**config.mk**
```make
export PLATFORM = asap7
export DESIGN_NAME = baud_tick_gen
export DESIGN_NICKNAME = d
export VERILOG_FILES = /design/src/rtl/baud_tick_gen.sv
export SDC_FILE = /design/constraint.sdc
export NUM_CORES = 1
export LEC_CHECK = 0
export CORE_MARGIN = 1
export CORE_UTILIZATION = 69
export CORNER = BC
export CTS_CLUSTER_SIZE = 24
export DETAILED_ROUTE_END_ITERATION = 10
export DONT_BUFFER_PORTS = 1
export GPL_TIMING_DRIVEN = 0
export MAX_ROUTING_LAYER = M5
export PLACE_DENSITY = 0.92
export SYNTH_ARGS = -nofsm -noshare
export SYNTH_HDL_FRONTEND = slang
export SYNTH_SLANG_ARGS = --single-unit
```
**constraint.sdc**
```tcl
# times in ps, capacitances in fF
create_clock -name clk_i -period 660 [get_ports clk_i]
set_clock_uncertainty 20 [all_clocks]
set_input_delay 33 -clock clk_i [delete_from_list [all_inputs] [get_ports clk_i]]
set_output_delay 33 -clock clk_i [all_outputs]
set_load 2 [all_outputs]
```
**src/rtl/baud_tick_gen.sv**
```systemverilog
// Fractional baud-rate tick generator: divides clk_i by a loadable int+frac divisor to make an
// oversample tick, and derives mid-bit / end-of-bit ticks from the oversample phase.
module baud_tick_gen #(
    parameter int unsigned CNT_W       = 16,
    parameter int unsigned FRAC_W      = 4,
    parameter int unsigned OVS         = 16,
    parameter int unsigned DEFAULT_DIV = 27
) (
    input  logic                    clk_i,
    input  logic                    rst_i,
    input  logic                    en_i,
    input  logic [CNT_W-1:0]        div_int_i,
    input  logic [FRAC_W-1:0]       div_frac_i,
    input  logic                    div_load_i,
    input  logic                    resync_i,
    output logic                    os_tick_o,
    output logic                    mid_tick_o,
    output logic                    bit_tick_o,
    output logic [$clog2(OVS)-1:0]  os_phase_o,
    output logic                    div_err_o
);

    localparam int unsigned PhW = $clog2(OVS);
    localparam logic [PhW-1:0] MidPh = PhW'(OVS / 2 - 1);
    localparam logic [PhW-1:0] BitPh = PhW'(OVS - 1);

    logic [CNT_W-1:0]  cnt_q, cnt_d;
    logic [FRAC_W-1:0] acc_q, acc_d;
    logic              carry_q, carry_d;
    logic [PhW-1:0]    phase_q, phase_d;
    logic [CNT_W-1:0]  div_int_act_q, div_int_act_d;
    logic [FRAC_W-1:0] div_frac_act_q, div_frac_act_d;
    logic              pend_vld_q, pend_vld_d;
    logic [CNT_W-1:0]  pend_int_q, pend_int_d;
    logic [FRAC_W-1:0] pend_frac_q, pend_frac_d;
    logic              os_tick_q, os_tick_d;
    logic              mid_tick_q, mid_tick_d;
    logic              bit_tick_q, bit_tick_d;
    logic              div_err_q, div_err_d;

    logic              load_ok;
    logic              period_end;
    logic [CNT_W:0]    limit;
    logic [FRAC_W:0]   frac_sum;

    // One bit wider so that a full-scale divisor plus carry cannot wrap.
    assign limit = {1'b0, div_int_act_q} + {{CNT_W{1'b0}}, carry_q} - (CNT_W + 1)'(1);
    assign period_end = en_i && ({1'b0, cnt_q} == limit);
    assign frac_sum = {1'b0, acc_q} + {1'b0, div_frac_act_q};
    assign load_ok = div_load_i && (div_int_i >= CNT_W'(2));

    always_comb begin
        cnt_d          = cnt_q;
        acc_d          = acc_q;
        carry_d        = carry_q;
        phase_d        = phase_q;
        div_int_act_d  = div_int_act_q;
        div_frac_act_d = div_frac_act_q;
        pend_vld_d     = pend_vld_q;
        pend_int_d     = pend_int_q;
        pend_frac_d    = pend_frac_q;
        os_tick_d      = 1'b0;
        mid_tick_d     = 1'b0;
        bit_tick_d     = 1'b0;
        div_err_d      = div_load_i && !load_ok;

        if (load_ok) begin
            pend_vld_d  = 1'b1;
            pend_int_d  = div_int_i;
            pend_frac_d = div_frac_i;
        end

        if (resync_i) begin
            cnt_d   = '0;
            acc_d   = '0;
            carry_d = 1'b0;
            phase_d = '0;
            // Includes a load captured in this same cycle.
            if (pend_vld_d) begin
                div_int_act_d  = pend_int_d;
                div_frac_act_d = pend_frac_d;
                pend_vld_d     = 1'b0;
            end
        end else begin
            // The phase advances the cycle after each tick, so os_phase_o shows the index of
            // the oversample period that the tick closes.
            if (os_tick_q) begin
                phase_d = phase_q + PhW'(1);
            end
            if (period_end) begin
                cnt_d      = '0;
                os_tick_d  = 1'b1;
                mid_tick_d = (phase_q == MidPh);
                bit_tick_d = (phase_q == BitPh);
                if (pend_vld_q) begin
                    div_int_act_d  = pend_int_q;
                    div_frac_act_d = pend_frac_q;
                    acc_d          = '0;
                    carry_d        = 1'b0;
                    pend_vld_d     = load_ok;
                end else begin
                    {carry_d, acc_d} = frac_sum;
                end
            end else if (en_i) begin
                cnt_d = cnt_q + CNT_W'(1);
            end
        end
    end

    always_ff @(posedge clk_i or posedge rst_i) begin
        if (rst_i) begin
            cnt_q          <= '0;
            acc_q          <= '0;
            carry_q        <= 1'b0;
            phase_q        <= '0;
            div_int_act_q  <= CNT_W'(DEFAULT_DIV);
            div_frac_act_q <= '0;
            pend_vld_q     <= 1'b0;
            pend_int_q     <= '0;
            pend_frac_q    <= '0;
            os_tick_q      <= 1'b0;
            mid_tick_q     <= 1'b0;
            bit_tick_q     <= 1'b0;
            div_err_q      <= 1'b0;
        end else begin
            cnt_q          <= cnt_d;
            acc_q          <= acc_d;
            carry_q        <= carry_d;
            phase_q        <= phase_d;
            div_int_act_q  <= div_int_act_d;
            div_frac_act_q <= div_frac_act_d;
            pend_vld_q     <= pend_vld_d;
            pend_int_q     <= pend_int_d;
            pend_frac_q    <= pend_frac_d;
            os_tick_q      <= os_tick_d;
            mid_tick_q     <= mid_tick_d;
            bit_tick_q     <= bit_tick_d;
            div_err_q      <= div_err_d;
        end
    end

    assign os_tick_o  = os_tick_q;
    assign mid_tick_o = mid_tick_q;
    assign bit_tick_o = bit_tick_q;
    assign os_phase_o = phase_q;
    assign div_err_o  = div_err_q;

endmodule

```
# Word-level counts from Yosys, hierarchy flattened
# Index checks and enable logic that the tools add are counted.
[totals] word_cells=63 inputBits=25 register_bits=70 out_inout_bits=8
[op_classes] n_mux=31 addsub=5 n_reduce_logical=9 eq_ne=4 order_cmp=1
[op_table] operator="2-to-1 mux 16 bit" count=8
[op_table] operator="2-to-1 mux 4 bit" count=10
[op_table] operator="adder 16 x 1 -> 17 bit" count=1
[op_table] operator="equality test 16 x 17 -> 1 bit" count=1
[op_table] operator="subtractor 17 x 1 -> 17 bit (second input constant)" count=1
[op_table] operator="adder 16 x 1 -> 16 bit (second input constant)" count=1
[op_table] operator="greater-or-equal comparator 16 x 2 -> 1 bit (second input constant)" count=1
[op_table] operator="2-to-1 mux 1 bit" count=13
[op_table] operator="nonzero test 2 bit" count=3
[op_table] operator="adder 4 x 4 -> 5 bit" count=1
[op_table] operator="adder 4 x 1 -> 4 bit (second input constant)" count=1
[op_table] operator="equality test 4 x 3 -> 1 bit (second input constant)" count=1
[op_table] operator="equality test 4 bit (second input constant)" count=1
[op_table] operator="logical AND 1 bit" count=3
[op_table] operator="AND reduction 3 bit" count=1
[op_table] operator="nonzero test 3 bit" count=1
[op_table] operator="!= test 2 x 1 -> 1 bit (second input constant)" count=1
[op_table] operator="zero test 1 bit" count=1

# Logic depth before layout (Yosys ltp)
# Gate-level depths: netlist (run 1).
[depth] word_depth=6 depth_mapped=10

# Worst setup path before layout (run 1)
# Ideal clock, no wire load.
[synth_timing] kind="register to register" start="reg carry_q" end="reg acc_q[1]" setup_ps=14.7 arrival_time_ps=271.0 setup_slack_ps=354.4 path_stages_with_launch=11 required_time_ps=625.3 path_cell_list="DFFASRHQNx1 BUFx6f AND5x2 AND3x1 BUFx6f XNOR2x1 AND4x2 AND5x2 BUFx6f AND3x1 OA21x2"
[synth_between] elab_chain_cells=5
[synth_lines] item="from (decl)" line="29" source="logic carry_q, carry_d;"
[synth_lines] item="from (signal assigned)" line="128" source="carry_q <= carry_d;"
[synth_lines] item="adder 16 x 1 -> 17 bit" line="47" source="assign limit = {1'b0, div_int_act_q} + {{CNT_W{1'b0}}, carry_q} - (CNT_W + 1)'(1);"
[synth_lines] item="subtractor 17 x 1 -> 17 bit" line="47"
[synth_lines] item="equality test 16 x 17 -> 1 bit" line="48" source="assign period_end = en_i && ({1'b0, cnt_q} == limit);"
[synth_lines] item="logical AND 1 bit" line="48"
[synth_lines] item="nonzero test 2 bit (no source line)"
[synth_lines] item="to (signal assigned)" line="113" source="acc_q <= '0;"
[synth_lines] item="to (signal assigned)" line="127" source="acc_q <= acc_d;"
[synth_lines] item="to (decl)" line="28" source="logic [FRAC_W-1:0] acc_q, acc_d;"
# No other way between the ends.
# A chain may end at the register's enable or synchronous reset.

# Worst setup path in the final report (run 1)
[layout_timing] start="reg div_int_act_q[0]" end="reg carry_q"
[layout_between] elab_chain_cells=5
[layout_lines] item="from (decl)" line="31" source="logic [CNT_W-1:0] div_int_act_q, div_int_act_d;"
[layout_lines] item="from (signal assigned)" line="116" source="div_int_act_q <= CNT_W'(DEFAULT_DIV);"
[layout_lines] item="from (signal assigned)" line="130" source="div_int_act_q <= div_int_act_d;"
[layout_lines] item="adder 16 x 1 -> 17 bit" line="47"
[layout_lines] item="subtractor 17 x 1 -> 17 bit" line="47"
[layout_lines] item="equality test 16 x 17 -> 1 bit" line="48"
[layout_lines] item="logical AND 1 bit" line="48"
[layout_lines] item="nonzero test 2 bit (no source line)"
# No other way between the ends.

==> run_results.csv, run 1 <==
group,metric,value,unit
status,status,"finished clean",
routing,drtPass1Iterations,4,
setup_path,cp_num_cells,9,
setup_path,worstPathRequired,675,ps
synthesis,netlist_area,67.7,µm²
synthesis,synthArstFlopShare,100,%
synthesis,synth_top_cell_area_share,39.2,%
floorplanning,io_pins,33,
synthesis,yosysMostFrequentCell,"DFFASRHQNx1",
finish,fillers,372,
setup_path,crit_path_start_kind,"flip-flop",
grt,overflow,0,
routing,wl,1.44,mm
floorplanning,rows,36,
setup_path,path_cells,"AND5x2 -> AND3x1 -> BUFx6f -> XNOR2x1 -> AND4x2 -> AND5x2 -> BUFx6f -> AND3x1 -> OA21x2",
routing,m4_wirelength,185,µm
sta,setup_viol,0,
hold_path,min_path_type,"in2reg",
routing,postRouteAntennaNets,0,
grt,track_usage,16.4,%
finish,layout-drive-gt1-share,31.7,%
sta,period_share,50.0,%
synthesis,syn_area_per_cell,0.138,µm²
sta,slew_viol_final,0,
floorplanning,die_width,11.9,µm
routing,drc,0,
finish,nNetsFinal,660,
sta,rsz0062_at_grt,"no",
synthesis,synth_area_leader_cell,"DFFASRHQNx1",
clocking,insertion_delay,47,ps
setup_path,critPathTopFamily,"simple AND/OR/NAND/NOR gates",
floorplanning,die_y,11.9,µm
synthesis,ys_types,42,
placed_design,dpl_cell_area,73.2,µm²
floorplanning,start_util,70.5,%
setup_path,critPathSlowestCell,"DFFASRHQNx1",
grt,grt_pass1_vias,4799,
clocking,root_buffer,"BUFx2",
synthesis,synthTopCellsByCount,"DFFASRHQNx1, AO21x1, INVx1",
clocking,clk_path_buf_depth,2,
synthesis,synth_flop_cell,"DFFASRHQNx1",
clocking,cts_setup_buffers,0,
routing,m2_length,424,µm
clocking,cts_tree,"done",
setup_path,critPathMaxStageDelay,62,ps
sta,min_period,330,ps
clocking,h-tree-depth,3,
synthesis,synthesis.instances,492,
routing,viasPerCell,7.36,
setup_path,worstPathMaxFanout,10,
pwr,ir_drop,1.62,mV
flow_run,cap_violations,0,
floorplanning,design.core.area,96.1,µm²
placed_design,dp.final_hpwl,974,µm
finish,syn_to_final_growth,16.2,%
synthesis,yosysSeqAreaShare,39.2,%
placed_design,place_congestion,0.664,
sta,hold_viol_final,0,
routing,wire_per_inst,2.03,µm
synthesis,synth.top_cells.by_area,"DFFASRHQNx1, AO21x1, OA211x2",
routing,drt_iter0_drc,122,
finish,antennaDiodeCount,0,
setup_path,rr_worst_depth,9,
sta,fmax,3030,MHz
floorplanning,die-area,142,µm²
setup_path,cp-end-kind,"flip-flop",
synthesis,yosysWarnings,1,
finish,fin_area,78.7,µm²
routing,vias,5219,
sta,finalSetupTns,0,ps
hold_path,holdPathStages,5,
clocking,cts_num_sinks,70,
routing,m3_length,780,µm
pwr,power_density,4590,nW/µm²
sta,worst_pin_slew,84.7,ps
clocking,cts_buffers,9,
setup_path,worst-path-buf-inv,2,
synthesis,ys_seq_elements,70,
clocking,clkSlewWorstSetupHoldPaths,29,ps
sta,slew-limit-headroom,73.5,%
setup_path,criticalPathCategory,"reg2reg",
grt,grt_pass1_wl,2.27,mm
grt,grt_max_degree,45,
placed_design,io_buffer_count,0,
pwr,p_leak,40.0,nW
setup_path,worstPathArrival,344,ps
sequential cells by signal, indices dropped and copies added (netlist names):
signal	flops
div_frac_act_q	4
pend_frac_q	4
acc_q	4
div_err_o	1
pend_vld_q	1
mid_tick_o	1
os_tick_o	1
bit_tick_o	1
os_phase_o	4
pend_int_q	16
div_int_act_q	16
carry_q	1
cnt_q	16
worst register-to-register path: cells and delay by family, from the launching register on:
kind	cells	stage delay (ps)
xor gates and xnor gates	1	19
buffers and inverters	2	43
DFF	1	62
AOI/OAI and AO/OA	1	16
and+or+nand+nor	5	158
area by class of cell:
cell class	instances	area, µm²	area share [%]
clock inverters	5	0.423	0.537
flip-flops and latches	70	26.5	33.7
inverters	60	2.64	3.35
well taps	72	2.10	2.67
clock buffers	10	0.729	0.926
plain buffers	33	3.02	3.83
repair buffers	61	4.69	5.96
tie cells	70	3.06	3.89
multi-input cells	328	35.5	45.1
routing by layer:
layer / up-vias / share of wire (%) / global-route usage (%)
M3: 470 / 54 / 28.6
M1: 1908 / - / -
M4: 55 / 13 / 3.41
M5: 0 / 3.3 / 2.37
M6: 0 / 0 / -
M7: - / 0 / -
M2: 2786 / 29 / 26.4
worst paths after layout:
path | from | to | slack, ps
max | div_int_act_q[0] | carry_q | 330
min | div_frac_i[1] | pend_frac_q[1] | 2
max reg2reg | div_int_act_q[0] | carry_q | 330
min reg2reg | os_phase_o[3] | mid_tick_o | 21
max in group asynchronous | rst_i | pend_int_q[7] | 574
min in group asynchronous | rst_i | div_int_act_q[2] | 6
power by group:
| part | internal, mW | total, mW | switching, mW |
|---|---|---|---|
| sequential | 0.127 | 0.143 | 0.0155 |
| clock | 0.0250 | 0.0857 | 0.0607 |
| combinational | 0.0665 | 0.133 | 0.0662 |
layout by cell type (no fill, tap or decap), types with 3 or more instances in the layout:
master,Yosys,final
AND4x1,15,15
DFFASRHQNx1,70,70
OR4x1,7,7
OA211x2,27,27
OR2x2,5,5
OA21x2,6,6
OR3x1,25,25
AO21x1,62,62
OAI21x1,20,20
BUFx2,23,93
OA31x2,3,3
INVx1,60,59
AND5x2,3,3
AND5x1,3,3
BUFx6f,8,8
NAND2x1,27,27
AND3x1,21,21
AND2x2,14,14
TIEHIx1,1,70
XNOR2x2,14,14
NAND3x1,5,5
NOR2x1,27,27
OAI22x1,4,4
AOI21x1,5,5
XOR2x2,11,11
OR5x1,3,3
AO32x1,4,4
repair_timing:
item                                    CTS  global route
hold buffers                             57             3
hold endpoints to repair                 47             3
endpoints found under the setup margin    0             0
gates resized for setup                   0             0
cells by family (layout without fill, tap and decap cells):
kind of cell,count (synthesis),in the layout,synth area share (%)
AO/OA/AOI/OAI,138,138,22.0
XOR/XNOR,26,26,6.18
other,1,70,0.0646
flip-flops,70,70,39.2
adder cells (fa/ha/maj),3,3,0.796
buffers and inverters,93,169,8.33
AND/OR/NAND/NOR,161,161,23.4
through the flow:
step                      instances  setup WS, ps  power, mW  hold WS, ps  utilization (%)
after detailed placement        634           337      0.267         17.2             76.2
after global routing            709           324      0.371       -0.436             82.0
final                           709           330      0.361         1.66             82.0
after CTS                       706           334      0.358        0.165             81.7
after floorplan                 561           354      0.254         16.4                -
after global placement          633           340      0.264         17.1             75.9
No activity file was read; power rests on OpenSTA's default activity.
==> run 2: changes to the inputs <==
- CORE_UTILIZATION: 69 -> 58
- PLACE_DENSITY: 0.92 -> 0.83
- clock period: 660 -> 290 ps (I/O delays scaled with it)
==> run 2 against run 1 <==
Net effect:
- the flow now finishes with violations (setup timing)
- total power increased to 2.8 times the previous value
- highest routed layer unchanged
- non-clock buffer count up 65
- register-to-register slack lost 350 ps
- cell count increased by 10%
- routed wire length grew 10%
- critical endpoint is now acc_q[1]
- fmax rose by 7.2%
- clock power grew to 3.7 times the previous value
- design area grew 9.1%
- core utilization shrank 6.0 points
- die area increased by 16%
- global-route usage shrank 0.91 points
==> run_results.csv, run 2 (synthesis gave the netlist of run 1 again) <==
group,metric,value,unit
sta,period_share,106,%
routing,drtPass1Iterations,4,
hold_path,min_path_type,"in2reg",
floorplanning,design.core.area,113,µm²
clocking,cts_num_sinks,70,
finish,antennaDiodeCount,0,
setup_path,worstPathArrival,321,ps
grt,grt_pass1_vias,5227,
setup_path,worstPathRequired,304,ps
sta,hold_viol_final,0,
routing,highest_layer,"M5",
floorplanning,start_util,59.9,%
clocking,root_buffer,"BUFx4",
grt,overflow,0,
floorplanning,rows,39,
routing,drt_iter0_drc,135,
pwr,p_leak,45.6,nW
sta,hold_slack,2.60,ps
finish,layout-drive-gt1-share,39.0,%
routing,vias,5500,
routing,postRouteAntennaNets,0,
clocking,clkSlewWorstSetupHoldPaths,17,ps
setup_path,cp_common_cell,"AND5x2",
clocking,h-tree-depth,3,
sta,slew-limit-headroom,67.5,%
finish,syn_to_final_growth,26.8,%
setup_path,critPathSlowestCell,"DFFASRHQNx1",
routing,m3_length,868,µm
finish,multi_input_area,36.4,µm²
pwr,power_density,11700,nW/µm²
placed_design,dpl_cell_area,73.5,µm²
setup_path,criticalPathCategory,"reg2reg",
grt,grt_max_degree,43,
setup_path,rr_worst_depth,9,
clocking,cts_tree,"done",
placed_design,io_buffer_count,0,
clocking,insertion_delay,48,ps
setup_path,crit_path_start_kind,"flip-flop",
routing,wire_per_inst,2.03,µm
finish,register_area,26.5,µm²
status,failed_checks,"setup timing",
routing,m4_wirelength,184,µm
clocking,cts_buffers,9,
pwr,ir_drop,4.23,mV
floorplanning,io_pins,33,
flow_run,cap_violations,0,
pwr,finalPower,1.01,mW
finish,fin_area,85.9,µm²
finish,final_cell_mix,"BUFx2, DFFASRHQNx1, TIEHIx1, AO21x1, INVx1",
setup_path,worst-path-buf-inv,2,
grt,grt_pass1_wl,2.52,mm
routing,wl,1.59,mm
sta,setup_ws,-17.6,ps
floorplanning,die_width,12.8,µm
status,status,"finished with violations",
sta,worst_pin_slew,104,ps
routing,m2_length,497,µm
routing,drc,0,
setup_path,cp_num_cells,9,
setup_path,path_cells,"AND5x2 -> AND3x1 -> BUFx6f -> AO21x1 -> AND5x2 -> AND5x2 -> BUFx6f -> AND3x1 -> OA21x2",
setup_path,cp-end-kind,"flip-flop",
floorplanning,die-area,164,µm²
placed_design,place_congestion,0.628,
hold_path,holdPathStages,6,
finish,top_regs,"cnt_q x16, div_int_act_q x16, pend_int_q x16",
grt,track_usage,15.5,%
sta,min_period,308,ps
finish,layout_commonest_cell,"BUFx2",
setup_path,critPathTopFamily,"simple AND/OR/NAND/NOR gates",
sta,rsz0062_at_grt,"yes",
setup_path,worstPathMaxFanout,8,
routing,viasPerCell,7.04,
sta,fmax,3250,MHz
sta,slew_viol_final,0,
finish,nNetsFinal,726,
finish,fillers,456,
setup_path,critPathMaxStageDelay,47,ps
clocking,clk_path_buf_depth,2,
placed_design,dp.final_hpwl,995,µm
sta,setup_viol,42,
floorplanning,die_y,12.8,µm
[run 2: worst min-delay path: stages]
cell and delay, ps:
BUFx2 12, NAND2x1 9, BUFx2 14, OAI21x1 6
BUFx2 14, BUFx2 13
[run 2: final timing paths]
check | from | endpoint | slack [ps]
worst max-delay path | div_int_act_q[3] | acc_q[1] | -18
worst min-delay path | div_int_i[13] | pend_int_q[13] | 3
worst max register to register | div_int_act_q[3] | acc_q[1] | -18
worst min register to register | div_frac_act_q[3] | div_frac_act_q[3] | 21
max in group asynchronous | rst_i | div_int_act_q[4] | 206
min in group asynchronous | rst_i | div_frac_act_q[1] | 8
[run 2: per-layer routing]
layer | track usage (%) | vias up
M1 | - | 2045
M2 | 25.4 | 2958
M3 | 26.8 | 450
M4 | 2.33 | 47
M5 | 2.78 | 0
M6 | - | 0
M7 | - | -
[run 2: per-stage QoR]
| stage | std cells | setup WS [ps] | utilization, % | setup TNS [ps] |
|---|---|---|---|---|
| 2_1_floorplan | 561 | -10.8 | - | -133 |
| 4_1_cts | 769 | -20.9 | 74.4 | -700 |
| 3_5_place_dp | 640 | -31.1 | 64.9 | -871 |
| 3_3_place_gp | 639 | -27.5 | 64.6 | -724 |
| 6_report | 781 | -17.6 | 75.9 | -438 |
| 5_1_grt | 781 | -19.9 | 75.9 | -569 |
[run 2: area by class of cell]
type                            instances  area share, %
Clock buffer                           14           2.36
Timing Repair Buffer                  128           11.7
Clock inverter                          1         0.0849
Tap cell                               78           2.65
Multi-Input combinational cell        329           42.4
Sequential cell                        70           30.9
Inverter                               60           3.07
Buffer                                 31           3.28
Tie cell                               70           3.56
[run 2: power by group]
group | internal [mW] | switching, mW
combinational | 0.196 | 0.174
sequential | 0.290 | 0.0325
clock | 0.183 | 0.131
[run 2: what timing repair did]
item                       in CTS  in global routing
setup buffers                  13                 12
pin swaps                       8                 12
setup endpoints to repair      42                 42
hold endpoints to repair      112                  0
resized for setup               3                 12
cloned                          4                  2
hold buffers                   97                  0
==> run 3: changes to the inputs <==
- ABC_AREA: unset -> 1
- MAX_ROUTING_LAYER: M5 -> unset
==> run 3 against run 2 <==
Net effect:
- the run still ends with setup timing unresolved
- combinational power rose by 53%
- via count rose by 2.1%
- sequential power rose by 10%
- sequential share of layout area fell by 4.5 points
- die area rose by 15%
- critical path depth rose by 5
- first-iteration DRC count fell by 58%
- largest cell class unchanged
- highest routed layer unchanged
==> run_results.csv, run 3 <==
group,metric,value,unit
clocking,insertion_delay,48,ps
finish,final_cell_mix,"INVx1, BUFx2, DFFASRHQNx1, TIEHIx1",
clocking,clkSlewWorstSetupHoldPaths,20,ps
sta,slew-limit-headroom,59.0,%
sta,min_period,303,ps
grt,overflow,0,
sta,rsz0062_at_grt,"yes",
sta,setup_viol,41,
setup_path,crit_path_start_kind,"flip-flop",
grt,track_usage,11.1,%
synthesis,yosysSeqAreaShare,33.2,%
routing,viasPerCell,6.15,
synthesis,synth_area_leader_cell,"DFFASRHQNx1",
pwr,power_density,11800,nW/µm²
grt,grt_max_degree,41,
setup_path,rr_worst_depth,14,
routing,wire_per_inst,1.82,µm
synthesis,synthesis.instances,591,
sta,period_share,105,%
finish,syn_to_final_growth,25.9,%
routing,m3_length,960,µm
setup_path,cp_num_cells,14,
finish,nNetsFinal,850,
synthesis,synth_top_cell_area_share,33.2,%
placed_design,io_buffer_count,0,
clocking,cts_num_sinks,70,
floorplanning,die_width,13.7,µm
setup_path,criticalPathCategory,"reg2reg",
sta,worst_pin_slew,131,ps
setup_path,path_cells,"NAND2x2 -> NOR2x2 -> BUFx6f -> AOI21x1 -> NOR2x1 -> XOR2x2 -> NAND2x1 -> NOR2x1 -> NAND3x2 -> OAI21x1 -> BUFx3 -> BUFx6f -> OR2x2 -> NAND2x1",
floorplanning,die-area,189,µm²
finish,antennaDiodeCount,0,
sta,fmax,3300,MHz
sta,hold_slack,2.83,ps
clocking,h-tree-depth,3,
routing,m4_wirelength,117,µm
setup_path,critPathMaxStageDelay,53,ps
finish,fillers,541,
routing,vias,5617,
hold_path,holdPathStages,6,
setup_path,worst-path-buf-inv,3,
sta,slew_viol_final,0,
synthesis,synthTopCellsByCount,"INVx1, DFFASRHQNx1, NAND2x1",
synthesis,yosysWarnings,1,
floorplanning,rows,43,
status,failed_checks,"setup timing",
finish,finish.utilization,74.0,%
synthesis,synth_flop_cell,"DFFASRHQNx1",
finish,layout-drive-gt1-share,36.5,%
floorplanning,start_util,58.8,%
pwr,ir_drop,4.75,mV
synthesis,ys_types,37,
clocking,clk_path_buf_depth,2,
hold_path,min_path_type,"in2reg",
floorplanning,io_pins,33,
clocking,cts_tree,"done",
synthesis,netlist_area,80.0,µm²
routing,postRouteAntennaNets,0,
pwr,p_leak,54.5,nW
placed_design,place_congestion,0.573,
routing,drtPass1Iterations,4,
setup_path,worstPathMaxFanout,6,
finish,top_regs,"cnt_q x16, div_int_act_q x16, pend_int_q x16",
setup_path,worstPathRequired,305,ps
grt,grt_pass1_vias,5615,
status,status,"finished with violations",
setup_path,critPathTopFamily,"simple AND/OR/NAND/NOR gates",
sta,setup_ws,-13.3,ps
synthesis,syn_area_per_cell,0.135,µm²
synthesis,synth.top_cells.by_area,"DFFASRHQNx1, OAI21x1, NAND2x1",
routing,drc,0,
sta,hold_viol_final,0,
clocking,cts_buffers,9,
grt,grt_pass1_wl,2.68,mm
routing,wl,1.66,mm
floorplanning,design.core.area,136,µm²
routing,drt_iter0_drc,57,
synthesis,ys_seq_elements,70,
finish,layout_commonest_cell,"INVx1",
synthesis,yosysMostFrequentCell,"INVx1",
synthesis,synthArstFlopShare,100,%
floorplanning,die_y,13.7,µm
routing,m2_length,536,µm
clocking,root_buffer,"BUFx4",
setup_path,critPathSlowestCell,"DFFASRHQNx1",
setup_path,worstPathArrival,318,ps
placed_design,dp.final_hpwl,1.05,mm
setup_path,cp-end-kind,"flip-flop",
flow_run,cap_violations,0,
[run 3: path summary, 6_finish.rpt]
kind | start | endpoint | slack (ps)
max | div_int_act_q[0] | acc_q[1] | -13
min | div_load_i | div_err_o | 3
max reg2reg | div_int_act_q[0] | acc_q[1] | -13
min reg2reg | acc_q[0] | acc_q[0] | 21
max in group asynchronous | rst_i | cnt_q[13] | 198
min in group asynchronous | rst_i | pend_int_q[1] | 8
[run 3: timing repair]
| action | in CTS | in global routing |
|---|---|---|
| setup buffers | 31 | 4 |
| resized for setup | 18 | 4 |
| gates cloned | 2 | 0 |
| endpoints found under the setup margin | 44 | 44 |
| pin swaps | 35 | 13 |
| hold buffers | 116 | 0 |
| hold endpoints to repair | 106 | 0 |
[run 3: cells by family (layout without fill, tap and decap cells)]
| kind of cell | Yosys count | after routing | synth area share (%) |
|---|---|---|---|
| and+or+nand+nor | 226 | 226 | 34.2 |
| buffers and inverters | 157 | 325 | 11.1 |
| AOI/OAI and AO/OA | 110 | 110 | 15.9 |
| DFF | 70 | 70 | 33.2 |
| xor gates and xnor gates | 25 | 25 | 5.07 |
| adders and majority gates | 2 | 2 | 0.510 |
| other | 1 | 70 | 0.0547 |
[run 3: layout make-up]
type | count | area [µm²] | share of cell area (%)
clock inverters | 5 | 0.671 | 0.666
flip-flops and latches | 70 | 26.5 | 26.3
multi-input cells | 363 | 45.3 | 45.0
inverters | 133 | 5.93 | 5.89
tie cells | 70 | 3.06 | 3.04
plain buffers | 22 | 2.86 | 2.84
repair buffers | 154 | 12.5 | 12.4
clock buffers | 11 | 1.33 | 1.32
well taps | 86 | 2.51 | 2.49
[run 3: metrics by stage]
step | setup TNS, ps | worst slack, ps | std cells | area [µm²] | power (mW)
after floorplan | -754 | -26.9 | 660 | 83.3 | 0.790
after global placement | -1490 | -47.5 | 746 | 85.8 | 0.818
after detailed placement | -1624 | -50.4 | 747 | 86.1 | 0.827
after CTS | -106 | -7.76 | 912 | 100 | 1.18
after global routing | -728 | -22.4 | 914 | 101 | 1.23
final | -347 | -13.3 | 914 | 101 | 1.19
[run 3: power by group]
group          internal [mW]  switching (mW)  leakage (nW)
combinational          0.234           0.331          45.2
clock                  0.125           0.148          1.42
sequential             0.320          0.0359          7.82
[run 3: worst register-to-register path, stage delays in order, from the launching register on]
cell and delay, ps:
DFFASRHQNx1 53, NAND2x2 17, NOR2x2 18, BUFx6f 20, AOI21x1 11, NOR2x1 13, XOR2x2 23, NAND2x1 10
NOR2x1 14, NAND3x2 18, OAI21x1 15, BUFx3 21, BUFx6f 14, OR2x2 16, NAND2x1 7
[run 3: routing by layer]
| layer | global-route usage [%] | share of wire, % | vias to the layer above |
|---|---|---|---|
| M3 | 25.7 | 58 | 276 |
| M2 | 22.4 | 32 | 3138 |
| M1 | - | - | 2160 |
| M4 | 1.91 | 7.0 | 43 |
| M7 | 0 | 0 | - |
| M6 | 0 | 0 | 0 |
| M5 | 3.22 | 2.9 | 0 |
